--- src/rtl/qdr2p_port_arbiter_if.sv ---
// Requester and controller-side bundle for the QDR-II+ port arbiter.
// The arbiter takes the slave view; the environment or requesters take the master view.
interface qdr2p_port_arbiter_if #(
  parameter int NUM_PORTS       = 4,
  parameter int ADDR_BITS       = 18,
  parameter int DATA_WIDTH      = 144,
  parameter int MAX_OUTSTANDING = 16
);
  localparam int CW = $clog2(MAX_OUTSTANDING) + 1;

  logic [NUM_PORTS-1:0]            port_rd_req;
  logic [NUM_PORTS*ADDR_BITS-1:0]  port_rd_addr;
  logic [NUM_PORTS-1:0]            port_rd_ack;
  logic [NUM_PORTS-1:0]            port_wr_req;
  logic [NUM_PORTS*ADDR_BITS-1:0]  port_wr_addr;
  logic [NUM_PORTS*DATA_WIDTH-1:0] port_wr_data;
  logic [NUM_PORTS-1:0]            port_wr_ack;
  logic [NUM_PORTS-1:0]            port_rd_valid;
  logic [DATA_WIDTH-1:0]           port_rd_data;
  logic                            ctl_rd_en;
  logic [ADDR_BITS-1:0]            ctl_rd_addr;
  logic                            ctl_wr_en;
  logic [ADDR_BITS-1:0]            ctl_wr_addr;
  logic [DATA_WIDTH-1:0]           ctl_wr_data;
  logic                            ctl_rd_valid;
  logic [DATA_WIDTH-1:0]           ctl_rd_data;
  logic [CW-1:0]                   rd_outstanding;
  logic                            rd_underflow;

  modport slave (
    input  port_rd_req, port_rd_addr, port_wr_req, port_wr_addr, port_wr_data,
           ctl_rd_valid, ctl_rd_data,
    output port_rd_ack, port_wr_ack, port_rd_valid, port_rd_data,
           ctl_rd_en, ctl_rd_addr, ctl_wr_en, ctl_wr_addr, ctl_wr_data,
           rd_outstanding, rd_underflow
  );

  modport master (
    output port_rd_req, port_rd_addr, port_wr_req, port_wr_addr, port_wr_data,
           ctl_rd_valid, ctl_rd_data,
    input  port_rd_ack, port_wr_ack, port_rd_valid, port_rd_data,
           ctl_rd_en, ctl_rd_addr, ctl_wr_en, ctl_wr_addr, ctl_wr_data,
           rd_outstanding, rd_underflow
  );
endinterface

--- src/rtl/qdr2p_port_arbiter.sv ---
// Round-robin read/write arbiter sharing one QDR-II+ controller; acks combinational, issue and return 1 clk.
// Reads stall once MAX_OUTSTANDING are in flight; writes are never held off; a tag FIFO steers read returns.
module qdr2p_port_arbiter #(
  parameter int NUM_PORTS       = 4,
  parameter int ADDR_BITS       = 18,
  parameter int DATA_WIDTH      = 144,
  parameter int MAX_OUTSTANDING = 16
) (
  input logic                clk,
  input logic                rst_n,
  qdr2p_port_arbiter_if.slave bus
);
  localparam int PW = $clog2(NUM_PORTS);
  localparam int TW = $clog2(MAX_OUTSTANDING);
  localparam int CW = TW + 1;

  logic [PW-1:0]         r_rd_ptr, r_wr_ptr;
  logic                  w_rd_gnt, w_wr_gnt;
  logic [PW-1:0]         w_rd_idx, w_wr_idx;
  logic [NUM_PORTS-1:0]  w_rd_ack, w_wr_ack;
  logic                  w_rd_allow;
  logic                  w_pop;
  logic [NUM_PORTS-1:0]  w_ret_onehot;

  logic [PW-1:0]         r_tag_mem [MAX_OUTSTANDING];
  logic [TW-1:0]         r_tag_wptr, r_tag_rptr;
  logic [CW-1:0]         r_rd_cnt;

  logic                  r_ctl_rd_en, r_ctl_wr_en;
  logic [ADDR_BITS-1:0]  r_ctl_rd_addr, r_ctl_wr_addr;
  logic [DATA_WIDTH-1:0] r_ctl_wr_data;
  logic [NUM_PORTS-1:0]  r_port_rd_valid;
  logic [DATA_WIDTH-1:0] r_port_rd_data;
  logic                  r_rd_underflow;

  function automatic logic [PW-1:0] f_next(input logic [PW-1:0] ptr, input int k);
    int s;
    s = int'(ptr) + k;
    if (s >= NUM_PORTS) s = s - NUM_PORTS;
    return PW'(s);
  endfunction

  // Conservative throttle: a same-cycle return does not free a slot until the next cycle.
  assign w_rd_allow = (r_rd_cnt != CW'(MAX_OUTSTANDING));
  assign w_pop      = bus.ctl_rd_valid && (r_rd_cnt != '0);

  always_comb begin
    w_rd_gnt = 1'b0;
    w_rd_idx = r_rd_ptr;
    w_wr_gnt = 1'b0;
    w_wr_idx = r_wr_ptr;
    w_rd_ack = '0;
    w_wr_ack = '0;
    for (int k = 1; k <= NUM_PORTS; k++) begin
      if (!w_rd_gnt && w_rd_allow && bus.port_rd_req[f_next(r_rd_ptr, k)]) begin
        w_rd_gnt = 1'b1;
        w_rd_idx = f_next(r_rd_ptr, k);
      end
      if (!w_wr_gnt && bus.port_wr_req[f_next(r_wr_ptr, k)]) begin
        w_wr_gnt = 1'b1;
        w_wr_idx = f_next(r_wr_ptr, k);
      end
    end
    if (w_rd_gnt) w_rd_ack[w_rd_idx] = 1'b1;
    if (w_wr_gnt) w_wr_ack[w_wr_idx] = 1'b1;
  end

  always_comb begin
    w_ret_onehot = '0;
    w_ret_onehot[r_tag_mem[r_tag_rptr]] = 1'b1;
  end

  always_ff @(posedge clk) begin
    if (w_rd_gnt) r_tag_mem[r_tag_wptr] <= w_rd_idx;
  end

  always_ff @(posedge clk or negedge rst_n) begin
    if (!rst_n) begin
      r_rd_ptr        <= PW'(NUM_PORTS - 1);
      r_wr_ptr        <= PW'(NUM_PORTS - 1);
      r_tag_wptr      <= '0;
      r_tag_rptr      <= '0;
      r_rd_cnt        <= '0;
      r_ctl_rd_en     <= 1'b0;
      r_ctl_rd_addr   <= '0;
      r_ctl_wr_en     <= 1'b0;
      r_ctl_wr_addr   <= '0;
      r_ctl_wr_data   <= '0;
      r_port_rd_valid <= '0;
      r_port_rd_data  <= '0;
      r_rd_underflow  <= 1'b0;
    end else begin
      if (w_rd_gnt) r_rd_ptr <= w_rd_idx;
      if (w_wr_gnt) r_wr_ptr <= w_wr_idx;

      // Idle cycles drive zeros onto the controller buses to limit toggling.
      r_ctl_rd_en   <= w_rd_gnt;
      r_ctl_rd_addr <= w_rd_gnt ? bus.port_rd_addr[int'(w_rd_idx)*ADDR_BITS +: ADDR_BITS] : '0;
      r_ctl_wr_en   <= w_wr_gnt;
      r_ctl_wr_addr <= w_wr_gnt ? bus.port_wr_addr[int'(w_wr_idx)*ADDR_BITS +: ADDR_BITS] : '0;
      r_ctl_wr_data <= w_wr_gnt ? bus.port_wr_data[int'(w_wr_idx)*DATA_WIDTH +: DATA_WIDTH] : '0;

      if (w_rd_gnt) r_tag_wptr <= r_tag_wptr + 1'b1;
      if (w_pop)    r_tag_rptr <= r_tag_rptr + 1'b1;
      if (w_rd_gnt && !w_pop)      r_rd_cnt <= r_rd_cnt + 1'b1;
      else if (!w_rd_gnt && w_pop) r_rd_cnt <= r_rd_cnt - 1'b1;

      r_port_rd_valid <= w_pop ? w_ret_onehot : '0;
      if (w_pop) r_port_rd_data <= bus.ctl_rd_data;
      if (bus.ctl_rd_valid && (r_rd_cnt == '0)) r_rd_underflow <= 1'b1;
    end
  end

  assign bus.port_rd_ack    = w_rd_ack;
  assign bus.port_wr_ack    = w_wr_ack;
  assign bus.ctl_rd_en      = r_ctl_rd_en;
  assign bus.ctl_rd_addr    = r_ctl_rd_addr;
  assign bus.ctl_wr_en      = r_ctl_wr_en;
  assign bus.ctl_wr_addr    = r_ctl_wr_addr;
  assign bus.ctl_wr_data    = r_ctl_wr_data;
  assign bus.port_rd_valid  = r_port_rd_valid;
  assign bus.port_rd_data   = r_port_rd_data;
  assign bus.rd_outstanding = r_rd_cnt;
  assign bus.rd_underflow   = r_rd_underflow;
endmodule

--- src/flat_wrapper.sv ---
// flat-port wrapper written by rule: the top's interface ports become plain ports
module qdr2p_port_arbiter_flat 
#(
  parameter int NUM_PORTS       = 4,
  parameter int ADDR_BITS       = 18,
  parameter int DATA_WIDTH      = 144,
  parameter int MAX_OUTSTANDING = 16
)
  (clk, rst_n, bus_port_rd_req, bus_port_rd_addr, bus_port_wr_req, bus_port_wr_addr, bus_port_wr_data, bus_ctl_rd_valid, bus_ctl_rd_data, bus_port_rd_ack, bus_port_wr_ack, bus_port_rd_valid, bus_port_rd_data, bus_ctl_rd_en, bus_ctl_rd_addr, bus_ctl_wr_en, bus_ctl_wr_addr, bus_ctl_wr_data, bus_rd_outstanding, bus_rd_underflow);
  qdr2p_port_arbiter_if #(.NUM_PORTS(NUM_PORTS), .ADDR_BITS(ADDR_BITS), .DATA_WIDTH(DATA_WIDTH), .MAX_OUTSTANDING(MAX_OUTSTANDING)) bus_i ();
  input logic clk;
  input logic rst_n;
  input wire logic [$bits(bus_i.port_rd_req)-1:0] bus_port_rd_req;
  input wire logic [$bits(bus_i.port_rd_addr)-1:0] bus_port_rd_addr;
  input wire logic [$bits(bus_i.port_wr_req)-1:0] bus_port_wr_req;
  input wire logic [$bits(bus_i.port_wr_addr)-1:0] bus_port_wr_addr;
  input wire logic [$bits(bus_i.port_wr_data)-1:0] bus_port_wr_data;
  input wire logic [$bits(bus_i.ctl_rd_valid)-1:0] bus_ctl_rd_valid;
  input wire logic [$bits(bus_i.ctl_rd_data)-1:0] bus_ctl_rd_data;
  output wire logic [$bits(bus_i.port_rd_ack)-1:0] bus_port_rd_ack;
  output wire logic [$bits(bus_i.port_wr_ack)-1:0] bus_port_wr_ack;
  output wire logic [$bits(bus_i.port_rd_valid)-1:0] bus_port_rd_valid;
  output wire logic [$bits(bus_i.port_rd_data)-1:0] bus_port_rd_data;
  output wire logic [$bits(bus_i.ctl_rd_en)-1:0] bus_ctl_rd_en;
  output wire logic [$bits(bus_i.ctl_rd_addr)-1:0] bus_ctl_rd_addr;
  output wire logic [$bits(bus_i.ctl_wr_en)-1:0] bus_ctl_wr_en;
  output wire logic [$bits(bus_i.ctl_wr_addr)-1:0] bus_ctl_wr_addr;
  output wire logic [$bits(bus_i.ctl_wr_data)-1:0] bus_ctl_wr_data;
  output wire logic [$bits(bus_i.rd_outstanding)-1:0] bus_rd_outstanding;
  output wire logic [$bits(bus_i.rd_underflow)-1:0] bus_rd_underflow;
  assign bus_i.port_rd_req = bus_port_rd_req;
  assign bus_i.port_rd_addr = bus_port_rd_addr;
  assign bus_i.port_wr_req = bus_port_wr_req;
  assign bus_i.port_wr_addr = bus_port_wr_addr;
  assign bus_i.port_wr_data = bus_port_wr_data;
  assign bus_i.ctl_rd_valid = bus_ctl_rd_valid;
  assign bus_i.ctl_rd_data = bus_ctl_rd_data;
  assign bus_port_rd_ack = bus_i.port_rd_ack;
  assign bus_port_wr_ack = bus_i.port_wr_ack;
  assign bus_port_rd_valid = bus_i.port_rd_valid;
  assign bus_port_rd_data = bus_i.port_rd_data;
  assign bus_ctl_rd_en = bus_i.ctl_rd_en;
  assign bus_ctl_rd_addr = bus_i.ctl_rd_addr;
  assign bus_ctl_wr_en = bus_i.ctl_wr_en;
  assign bus_ctl_wr_addr = bus_i.ctl_wr_addr;
  assign bus_ctl_wr_data = bus_i.ctl_wr_data;
  assign bus_rd_outstanding = bus_i.rd_outstanding;
  assign bus_rd_underflow = bus_i.rd_underflow;
  qdr2p_port_arbiter #(.NUM_PORTS(NUM_PORTS), .ADDR_BITS(ADDR_BITS), .DATA_WIDTH(DATA_WIDTH), .MAX_OUTSTANDING(MAX_OUTSTANDING)) u_core (.clk(clk), .rst_n(rst_n), .bus(bus_i));
endmodule
--- config.mk ---
export PLATFORM = asap7
export DESIGN_NAME = qdr2p_port_arbiter_flat
export DESIGN_NICKNAME = d
export VERILOG_FILES = /design/src/rtl/qdr2p_port_arbiter_if.sv /design/src/rtl/qdr2p_port_arbiter.sv /design/src/flat_wrapper.sv
export SDC_FILE = /design/constraint.sdc
export NUM_CORES = 1
export LEC_CHECK = 0
export BUFFER_PORTS_ARGS = -buffer_cell BUFx2_ASAP7_75t_R
export CORE_AREA = 1 1 40.3 40.5
export CORNER = BC
export CTS_BUF_LIST = BUFx16f_ASAP7_75t_R
export CTS_CLUSTER_SIZE = 8
export DETAILED_ROUTE_END_ITERATION = 10
export DIE_AREA = 0 0 41.3 41.5
export HOLD_SLACK_MARGIN = 2.0
export PLACE_DENSITY = 0.55
export SETUP_SLACK_MARGIN = 20.0
export SKIP_LAST_GASP = 1
export SYNTH_ARGS = -nofsm -noshare
export SYNTH_HDL_FRONTEND = slang
export SYNTH_SLANG_ARGS = --single-unit
export TNS_END_PERCENT = 100
--- constraint.sdc ---
# times in ps, capacitances in fF
create_clock -name clk -period 410 [get_ports clk]
set_input_delay 20.5 -clock clk [delete_from_list [all_inputs] [get_ports clk]]
set_output_delay 20.5 -clock clk [all_outputs]
set_load 10 [all_outputs]
* Yosys cells after proc, flatten, opt, wreduce, memory -nomap -nowiden
Memory sizes are Yosys's and may differ from the RTL's.
Index checks and enable logic that the tools add are counted.
** Word-level totals
- Output and inout port bits :: 344
- Memories kept :: 1
- Register bits :: 348
- Input port bits :: 875
- RAM bits :: 32
** Memory list
- u_core.r_tag_mem :: words 16, width 2, rd ports 1, clocked after Yosys merged registers in 0, wr ports 1, RTL line qdr2p_port_arbiter.sv:25 : logic [PW-1:0] r_tag_mem [MAX_OUTSTANDING];
** Cells by class
- Mux-type cells :: 56
- $add $sub $neg :: 20
- Shift operators :: 3
- Eq/ne operators :: 1
- $mul :: 3
- Order comparisons :: 22
- Reduce and logical (&&, ||, !) cells :: 28
** Operators by type and width (count)
- indexed part select 576 x 32 -> 144 bit :: 1
- 2-to-1 mux 144 bit :: 1
- indexed part select 72 x 32 -> 18 bit :: 2
- 2-to-1 mux 18 bit :: 2
- less-than comparator 2 x 3 -> 1 bit (second input constant) :: 11
- 2-to-1 mux 2 bit :: 16
- 2-to-1 mux 1 bit :: 21
- greater-or-equal comparator 3 bit (second input constant) :: 6
- multiplier 2 x 4 -> 6 bit (second input constant) :: 3
- logical AND 1 bit :: 17
- binary-select mux 1 bit (select 2 bit) :: 8
- subtractor 2 x 1 -> 2 bit (second input constant) :: 8
- adder 2 x 2 -> 3 bit (second input constant) :: 4
- 2-to-1 mux 4 bit :: 3
- 2-to-1 mux 5 bit :: 2
- adder 2 x 3 -> 4 bit (second input constant) :: 2
- adder 4 x 1 -> 4 bit (second input constant) :: 2
- greater-or-equal comparator 4 x 3 -> 1 bit (second input constant) :: 2
- logical NOT 1 bit :: 8
- adder 2 x 1 -> 3 bit (second input constant) :: 2
- demux 1 bit (select 2 bit) :: 3
- greater-or-equal comparator 2 x 1 -> 1 bit (second input constant) :: 3
- adder 5 x 1 -> 5 bit (second input constant) :: 1
- logical NOT 5 bit :: 1
- other kinds (4) :: 4

* Longest topological paths before layout
Gate-level depths: netlist (run 1).
- Depth after elaboration :: 24
- Depth in mapped cells :: 11
- Gate-level depth less buffers :: 11

* Least setup slack after synthesis (run 1)
OpenSTA, ideal clock, no wires.
- Kind :: flip-flop to flip-flop
- Start :: register u_core.r_rd_cnt[4], in the netlist u_core.bus.rd_outstanding[4]
- End :: register u_core.r_rd_cnt[3], in the netlist u_core.bus.rd_outstanding[3]
- Slack :: 97.8 ps
- Path buffers :: 0
- Stages on the path, launching flop included :: 12
- Arrival :: 297.4 ps
- Clock period less this slack :: 312.2 ps
- Data required time :: 395.2 ps
- Path through :: DFFASRHQNx1 INVx1 AO22x1 INVx1 NAND2x1 INVx1 FAx1 FAx1 INVx1 OR3x1 OA21x2 XNOR2x2
** On the way
- Cells in the longest elaborated chain, start to end :: 18
- Elaborated cells on any way between the ends :: 23
- Those cells by class :: 1 x eq/ne; 5 x mux; 17 x reduce/logical
** Ends and longest elaborated chain
- start: declaration :: RTL line qdr2p_port_arbiter.sv:27 : logic [CW-1:0] r_rd_cnt;
- start signal: assignment :: RTL line qdr2p_port_arbiter.sv:105 : if (w_rd_gnt && !w_pop) r_rd_cnt <= r_rd_cnt + 1'b1;
- start signal: assignment :: RTL line qdr2p_port_arbiter.sv:106 : else if (!w_rd_gnt && w_pop) r_rd_cnt <= r_rd_cnt - 1'b1;
- != test 5 bit :: RTL line qdr2p_port_arbiter.sv:44 : assign w_rd_allow = (r_rd_cnt != CW'(MAX_OUTSTANDING));
- logical AND 1 bit :: RTL line qdr2p_port_arbiter.sv:55 : if (!w_rd_gnt && w_rd_allow && bus.port_rd_req[f_next(r_rd_ptr, k)]) begin
- 2-to-1 mux 1 bit :: RTL line qdr2p_port_arbiter.sv:55
- logical NOT 1 bit :: RTL line qdr2p_port_arbiter.sv:55
- logical AND 1 bit (2 in series) :: RTL line qdr2p_port_arbiter.sv:55
- 2-to-1 mux 1 bit :: RTL line qdr2p_port_arbiter.sv:55
- logical NOT 1 bit :: RTL line qdr2p_port_arbiter.sv:55
- logical AND 1 bit (2 in series) :: RTL line qdr2p_port_arbiter.sv:55
- 2-to-1 mux 1 bit :: RTL line qdr2p_port_arbiter.sv:55
- logical NOT 1 bit :: RTL line qdr2p_port_arbiter.sv:55
- logical AND 1 bit (2 in series) :: RTL line qdr2p_port_arbiter.sv:55
- 2-to-1 mux 1 bit :: RTL line qdr2p_port_arbiter.sv:55
- logical NOT 1 bit :: RTL line qdr2p_port_arbiter.sv:106
- logical AND 1 bit :: RTL line qdr2p_port_arbiter.sv:106
- nonzero test 2 bit (no source line)
Parallel ways exist; a longest one is shown, timed or not.
A chain may end at the register's enable or synchronous reset.

* Final worst setup path (run 1)
- Start :: register u_core.r_rd_cnt[0], in the netlist u_core.bus.rd_outstanding[0]
- End :: output bus_port_rd_ack[2]
** On the way
- Cells in the longest elaborated chain, start to end :: 20
- Elaborated cells on any way between the ends :: 25
- Those cells by class :: 2 x order compare; 1 x eq/ne; 11 x mux; 11 x reduce/logical
** Ends and longest elaborated chain
- != test 5 bit (*) :: RTL line qdr2p_port_arbiter.sv:44
- logical AND 1 bit :: RTL line qdr2p_port_arbiter.sv:55
- 2-to-1 mux 1 bit :: RTL line qdr2p_port_arbiter.sv:55
- logical NOT 1 bit :: RTL line qdr2p_port_arbiter.sv:55
- logical AND 1 bit (2 in series) :: RTL line qdr2p_port_arbiter.sv:55
- 2-to-1 mux 1 bit :: RTL line qdr2p_port_arbiter.sv:55
- logical NOT 1 bit :: RTL line qdr2p_port_arbiter.sv:55
- logical AND 1 bit (2 in series) :: RTL line qdr2p_port_arbiter.sv:55
- 2-to-1 mux 1 bit :: RTL line qdr2p_port_arbiter.sv:55
- logical NOT 1 bit :: RTL line qdr2p_port_arbiter.sv:55
- logical AND 1 bit (2 in series) :: RTL line qdr2p_port_arbiter.sv:55
- 2-to-1 mux 2 bit :: RTL line qdr2p_port_arbiter.sv:55
- less-than comparator 2 x 3 -> 1 bit (not written as such) / greater-or-equal comparator 2 x 1 -> 1 bit (equally long branches) :: RTL line qdr2p_port_arbiter.sv:64 : if (w_rd_gnt) w_rd_ack[w_rd_idx] = 1'b1;
- logical AND 1 bit (not written as such) :: RTL line qdr2p_port_arbiter.sv:64
- 2-to-1 mux 1 bit (not written as such) :: RTL line qdr2p_port_arbiter.sv:64
- demux 1 bit (select 2 bit) :: RTL line qdr2p_port_arbiter.sv:64
- 2-to-1 mux 4 bit (*) :: RTL line qdr2p_port_arbiter.sv:64
- end: declaration :: RTL line flat_wrapper.sv:20 : output wire logic [$bits(bus_i.port_rd_ack)-1:0] bus_port_rd_ack;
Every way passes the cells marked *; elsewhere a longest branch is shown, timed or not.

==> results.md, run 1 <==
* Die Span X at 41.3 µm
* Largest family of logic cells by synthesized area: simple AND/OR/NAND/NOR gates
* Worst EP arrival at 348 ps
* Largest net degree at the start of global routing at 105
* Simple-gate share of the synthesized area at 23.8%
* Final setup violation count at 0
* First-pass detailed-route iteration total at 4
* Synth async-reset ratio at 91.6%
* Vias in the first global route at 33.4k
* Hold Violations, Final at 0
* Mapped Area at 334 µm²
* Worst-Margin Slew at 276 ps
* DR vias/cell at 6.51
* Die Y at 41.5 µm
* Max_slew headroom at 13.8%
* Fmax at 2.72 GHz
* Cts bufs inserted at 53
* Synth top area share at 39.5%
* Synth top area cells: DFFASRHQNx1 (40%), AO21x1 (13%), AND2x2 (13%)
* CTS tree: built
* R2R Path End: u_core.bus.ctl_rd_addr[13]
* All-Layer GR Usage at 10.1%
* YS warnings at 1
* TNS Setup at 0 ps
* DR WL/cell at 2.65 µm
* WP buf/inv at 3
* Leak Pwr at 308 nW
* GP Congestion at 0.625
* Mapped Avg Cell Area at 0.126 µm²
* H-tree depth at 2
* VDD IR max at 7.92 mV
* R2R setup slack at 69 ps
* Nets at 6239
* Post-synthesis sequential area ratio at 42.3%
* CP top delay family: buffers and inverters
* Post-synthesis register bit count at 380
* Core box area at 1550 µm²
* Fin cells at 5739
* Die area at 1710 µm²
* Routed WL at 15200 µm
* Cell taking the most area after synthesis: DFFASRHQNx1
* First-pass GRT wire length at 20900 µm
* Max-slew violations at 0
* Critical path cell sequence: AND4x2, NAND2x1, BUFx3, OA211x2, OAI22x1, INVx1, AND3x1, BUFx2
* Worst setup SP type: flop
* Hold Path End: u_core.bus.ctl_wr_data[7]
* RR Startpoint: u_core.bus.rd_outstanding[0]
* Compound-Gate Fraction of Synth Area at 23.3%
* Vias at 37.3k
* Post-CTS Setup Repair Bufs at 0
* Final period util at 89.8%
* Worst reg2reg path depth at 11
* CP required at 390 ps
* Synth top cells by count: AO21x1 (495), AND2x2 (479), INVx1 (373), DFFASRHQNx1 (348), OA211x2 (253)
* Area of the multi-input gates at 159 µm²
* Netlist cell types at 36
* RSZ-0062 raised after global routing: no
* Clock root cell: BUFx16f
* IO Count at 1219
* Max clock buf depth at 3
* ANT nets after route at 0
* GRT overflow at 0
* Worst path slowest cell: DFFASRHQNx1
* Reg clk slew, reported paths at 9 ps
* Initial Util at 21.6%
* Detailed Place HPWL at 11400 µm
* Row cnt at 146
* Number of port buffers at 1218
* FF/Latch Area at 141 µm²
* Main synth FF type: DFFASRHQNx1
* Hold path start: bus_port_wr_data[295]
* Adder-cell share of the synthesized area at 0.122%
* CP Max Fanout at 29
* ANT cells at 0
* Syn Inst Count at 2657
* Layout area overhead at 64.2%
* Xor/xnor share of the synthesized area at 0.481%
* Status: completed
* CP peak stage delay at 55 ps
* Dpl cells at 4419
* Max-cap check violation count at 0
* Initial detailed-routing violation count at 772
* Critical Path End Type: output port
* Power Dens Cells at 23200 nW/µm²
* Hold Crit Depth at 5
* # clock sinks at 380
* CP Class: reg2out
* Share of cells above drive strength 1 at 65.9%
* DRC viols at 0
* Filler instances at 7696
* Worst-Skew Late Latency at 69 ps
* Skew final at 10.2 ps
* Most common cell in the netlist: AO21x1
* Worst min path class: in2reg
* Minimum clock period at 368 ps
==> per-layer routing <==
layer / up-vias / global-route usage (%) / routed length (µm)
M2: 19633 / 20.1 / 4920
M3: 3116 / 19.2 / 6780
M7: - / 0 / 0
M4: 783 / 6.11 / 2320
M1: 13815 / - / -
M6: 0 / 0 / 0
M5: 2 / 4.56 / 1170
==> cells in the final DEF, fill, tap and decap left out, types with 2 or more instances in the layout <==
| cell type | netlist | layout |
|---|---|---|
| AND2x2 | 479 | 479 |
| AND3x1 | 19 | 19 |
| AND3x2 | 18 | 18 |
| AND4x1 | 77 | 76 |
| AO211x2 | 3 | 3 |
| AO21x1 | 495 | 494 |
| AO33x2 | 2 | 2 |
| AOI21x1 | 3 | 3 |
| BUFx16f | 0 | 53 |
| BUFx2 | 215 | 2470 |
| BUFx3 | 8 | 42 |
| BUFx6f | 2 | 13 |
| BUFx8 | 0 | 2 |
| DFFASRHQNx1 | 348 | 348 |
| DFFHQNx1 | 32 | 32 |
| FAx1 | 2 | 2 |
| INVx1 | 373 | 380 |
| INVx3 | 0 | 3 |
| NAND2x1 | 38 | 38 |
| NOR2x1 | 25 | 25 |
| OA211x2 | 253 | 253 |
| OA21x2 | 17 | 17 |
| OA31x2 | 2 | 2 |
| OAI21x1 | 6 | 6 |
| OR2x2 | 165 | 165 |
| OR3x1 | 17 | 17 |
| OR5x1 | 36 | 36 |
| TIEHIx1 | 1 | 348 |
| XNOR2x2 | 10 | 10 |
==> sequential cells by signal (all words and copies together) (netlist names), 5 cells and up <==
| signal | count |
|---|---|
| u_core.bus.ctl_wr_addr | 18 |
| u_core.bus.rd_outstanding | 5 |
| u_core.r_tag_mem | 32 |
| u_core.bus.port_rd_data | 144 |
| u_core.bus.ctl_wr_data | 144 |
| u_core.bus.ctl_rd_addr | 18 |
==> area by class of cell <==
type,instances,area share (%)
Sequential cell,380,25.8
Clock inverter,13,0.335
Multi-Input combinational cell,1676,29.1
Clock buffer,53,3.10
Tap cell,366,1.95
Tie cell,348,2.78
Inverter,375,3.01
Timing Repair Buffer,2528,34.0
==> cells by family after synthesis <==
group | after synthesis
buffers and inverters | 600
adders and majority gates | 2
AOI/OAI and AO/OA | 786
other | 1
and+or+nand+nor | 878
xor gates and xnor gates | 10
DFF | 380
==> how the worst max path moves through the flow <==
| stage | startpoint | endpoint | depth (start not counted) |
|---|---|---|---|
| 2_1_floorplan | u_core.bus.rd_outstanding[4] | u_core.bus.rd_outstanding[3] | 11 |
| 3_5_place_dp | u_core.bus.rd_outstanding[1] | u_core.bus.rd_outstanding[3] | 10 |
| 6_report | u_core.bus.rd_outstanding[0] | bus_port_rd_ack[2] | 8 |
| 5_1_grt | u_core.bus.rd_outstanding[0] | bus_port_rd_ack[2] | 8 |
| 3_3_place_gp | u_core.bus.rd_outstanding[1] | u_core.bus.rd_outstanding[3] | 10 |
| 4_1_cts | u_core.bus.rd_outstanding[0] | bus_port_rd_ack[0] | 8 |
==> worst min-delay path: cells and delay by family <==
family	cells	cell delay, ps
buffers and inverters	2	24
AND/OR/NAND/NOR	1	14
AO/OA/AOI/OAI	2	36
==> per-stage QoR <==
step	util (%)	cell area [µm²]	power [mW]	hold WS [ps]	setup slack, ps
after floorplan	-	349	8.38	-5.29	97.8
after global placement	28.3	438	9.66	35.3	80.7
after CTS	33.7	522	12.2	-26.5	22.5
final	35.4	548	12.7	5.09	41.7
after global routing	35.4	548	13.1	2.03	25.4
after detailed placement	28.3	438	9.68	34.7	81.6
==> what timing repair did <==
action / CTS / global route
hold buffers: 899 / 355
endpoints found under the setup margin: 0 / 1
endpoints found under the hold margin: 430 / 98
==> report_power, final <==
group / internal (mW) / switching [mW]
Clock: 1.21 / 0.696
Sequential: 2.21 / 0.247
Combinational: 3.85 / 4.53
Total: 7.27 / 5.47
(Power assumes the default switching activity.)
==> run 2: changes to the inputs <==
- REMOVE_ABC_BUFFERS: unset -> 1
==> run 2 against run 1 <==
Clock power is essentially flat. Clock-buffer cell count is 1 higher. Via count down 1.4%. Global-route usage is 0.22 points higher. Largest power group unchanged. Register-to-register slack lost 20 ps. Power decreased by 0.69%. Cell count down 1.3%. Flip-flop and latch count unchanged.
==> results.md, run 2 (synthesis results as in run 1) <==
* CP required at 390 ps (about the same)
* All-Layer GR Usage at 10.3% (was 10.1%)
* IO Count at 1219 (unchanged)
* Die Y at 41.5 µm (unchanged)
* Placement Setup Slack at 64.3 ps (was 81.6 ps)
* Worst-Skew Late Latency at 69 ps (about the same)
* Worst setup SP type: flop (unchanged)
* CP Max Fanout at 24 (was 29)
* M3 Wirelength at 6910 µm (was 6780 µm)
* GP Congestion at 0.644 (was 0.625)
* Share of cells above drive strength 1 at 65.2% (was 65.9%)
* Cts bufs inserted at 53 (unchanged)
* Worst min path class: in2reg (unchanged)
* Layout area overhead at 62.6% (was 64.2%)
* Clock root cell: BUFx16f (unchanged)
* Core Util, Final at 35.1% (was 35.4%)
* RSZ-0062 raised after global routing: no (unchanged)
* Worst path slowest cell: DFFASRHQNx1 (unchanged)
* Vias in the first global route at 33.5k (was 33.4k)
* Post-route M2 wirelength at 4770 µm (was 4920 µm)
* CTS tree: built (unchanged)
* VDD IR max at 6.40 mV (was 7.92 mV)
* Placed instance area at 438 µm² (about the same)
* # clock sinks at 380 (unchanged)
* CP top delay family: buffers and inverters (unchanged)
* Minimum clock period at 373 ps (was 368 ps)
* Comb power frac at 65.4% (was 65.8%)
* Largest net degree at the start of global routing at 111 (was 105)
* H-tree depth at 2 (unchanged)
* Switching Fraction at 43.3% (was 42.9%)
* Max-cap check violation count at 0 (unchanged)
* Worst-Margin Slew at 230 ps (was 276 ps)
* DRC viols at 0 (unchanged)
* Core box area at 1550 µm² (unchanged)
* Power Dens Cells at 23300 nW/µm² (was 23200 nW/µm²)
* Final setup violation count at 0 (unchanged)
* Initial Util at 21.6% (unchanged)
* WHS at 5.70 ps (was 5.09 ps)
* Final period util at 91.0% (was 89.8%)
* Detailed Place HPWL at 11600 µm (was 11400 µm)
* Critical path cell sequence: INVx1, AO33x2, AO211x2, NAND2x1, XNOR2x2, INVx2, AND3x1, BUFx2 (was AND4x2, NAND2x1, BUFx3, OA211x2, OAI22x1, INVx1, AND3x1, BUFx2)
* Skew final at 9.65 ps (was 10.2 ps)
* Overall power at 12.7 mW (about the same)
* Initial detailed-routing violation count at 754 (was 772)
* Critical Path End Type: output port (unchanged)
* GRT overflow at 0 (unchanged)
* Worst EP arrival at 353 ps (was 348 ps)
* Die Span X at 41.3 µm (unchanged)
* Setup WS post-layout at 36.8 ps (was 41.7 ps)
* Max clock buf depth at 3 (unchanged)
* Die area at 1710 µm² (unchanged)
* Vias at 36.8k (was 37.3k)
* First-pass detailed-route iteration total at 4 (unchanged)
* Post-route cell area at 543 µm² (was 548 µm²)
* Leak Pwr at 305 nW (was 308 nW)
* Row cnt at 146 (unchanged)
* Max_slew headroom at 28.1% (was 13.8%)
* Status: completed (unchanged)
* Max-slew violations at 0 (unchanged)
* Number of port buffers at 1218 (unchanged)
* P_int at 7.17 mW (was 7.27 mW)
* DR WL/cell at 2.73 µm (was 2.65 µm)
* CP Class: reg2out (unchanged)
* Routed WL at 15500 µm (was 15200 µm)
* Fin cells at 5662 (was 5739)
* ANT nets after route at 0 (unchanged)
* M4 wire len at 2430 µm (was 2320 µm)
* Reg clk slew, reported paths at 9 ps (about the same)
* CP peak stage delay at 57 ps (was 55 ps)
* Seq pwr share at 19.4% (was 19.3%)
* ANT cells at 0 (unchanged)
* WP buf/inv at 3 (unchanged)
* Fmax at 2.68 GHz (was 2.72 GHz)
* Power share of the clock group at 15.2% (was 14.9%)
* First-pass GRT wire length at 21200 µm (was 20900 µm)
* Commonest non-fill, non-tap cell in the layout: BUFx2 (unchanged)
* Hold Violations, Final at 0 (unchanged)
* DR vias/cell at 6.50 (was 6.51)
* Dpl cells at 4418 (was 4419)
* Net switching power at 5.48 mW (was 5.47 mW)
* TNS Setup at 0 ps (unchanged)
* Nets at 6151 (was 6239)
* Most frequent cells in the layout: BUFx2 (2381), AO21x1 (494), AND2x2 (479) (was BUFx2 (2470), AO21x1 (494), AND2x2 (479))
## run 2: cell count changes in the layout (fill, tap and decap cells not counted), sizes merged
cell / delta
CKINVDC: -2
INV: +12
BUF: -87
## run 2: repair_timing
| action | 4_1_cts | 5_1_grt |
|---|---|---|
| hold buffers | 900 | 265 |
| setup buffers | 2 | 0 |
| endpoints found under the setup margin | 4 | 0 |
| endpoints found under the hold margin | 395 | 75 |
## run 2: final cells by class
class | instances | area (µm²)
fillers | 7598 | 1010
repair buffers | 2440 | 180
multi-input cells | 1676 | 159
flip-flops and latches | 380 | 141
clock buffers | 54 | 17.3
inverters | 375 | 16.5
tie cells | 348 | 15.2
well taps | 366 | 10.7
clock inverters | 23 | 1.65
## run 2: worst min-delay path, stage by stage
cell     delay [ps]
BUFx2            13
AND2x2           15
AO21x1           11
OA211x2          22
## run 2: worst paths after layout
check | from | to | slack, ps | depth (start not counted)
setup / recovery | u_core.r_rd_ptr[1] | bus_port_rd_ack[3] | 37 | 8
max in group asynchronous | rst_n | u_core.bus.ctl_rd_addr[7] | 307 | 6
min in group asynchronous | rst_n | u_core.bus.ctl_wr_data[48] | 27 | 6
setup reg to reg | u_core.bus.rd_outstanding[0] | u_core.bus.rd_outstanding[3] | 49 | 10
hold reg to reg | u_core.r_tag_mem[14][1] | u_core.r_tag_mem[14][1] | 44 | 2
hold / removal | bus_port_wr_data[204] | u_core.bus.ctl_wr_data[60] | 6 | 4
## run 2: layer usage
metal  part of all wire, %  track usage, %  vias up
M1                       -               -    13650
M2                      31            19.4    19290
M3                      45            19.6     3007
M4                      16            6.88      851
M5                     8.4            5.00       26
M6                    0.39           0.328        6
M7                       0               0        -
## run 2: power groups by stage
stage	Combinational, mW	Clock (mW)	Sequential, mW
after global placement	7.26	0	2.48
after CTS	7.94	1.94	2.46
final	8.27	1.92	2.46
after floorplan	5.40	0	2.45
after detailed placement	7.27	0	2.48
after global routing	8.55	2.00	2.48
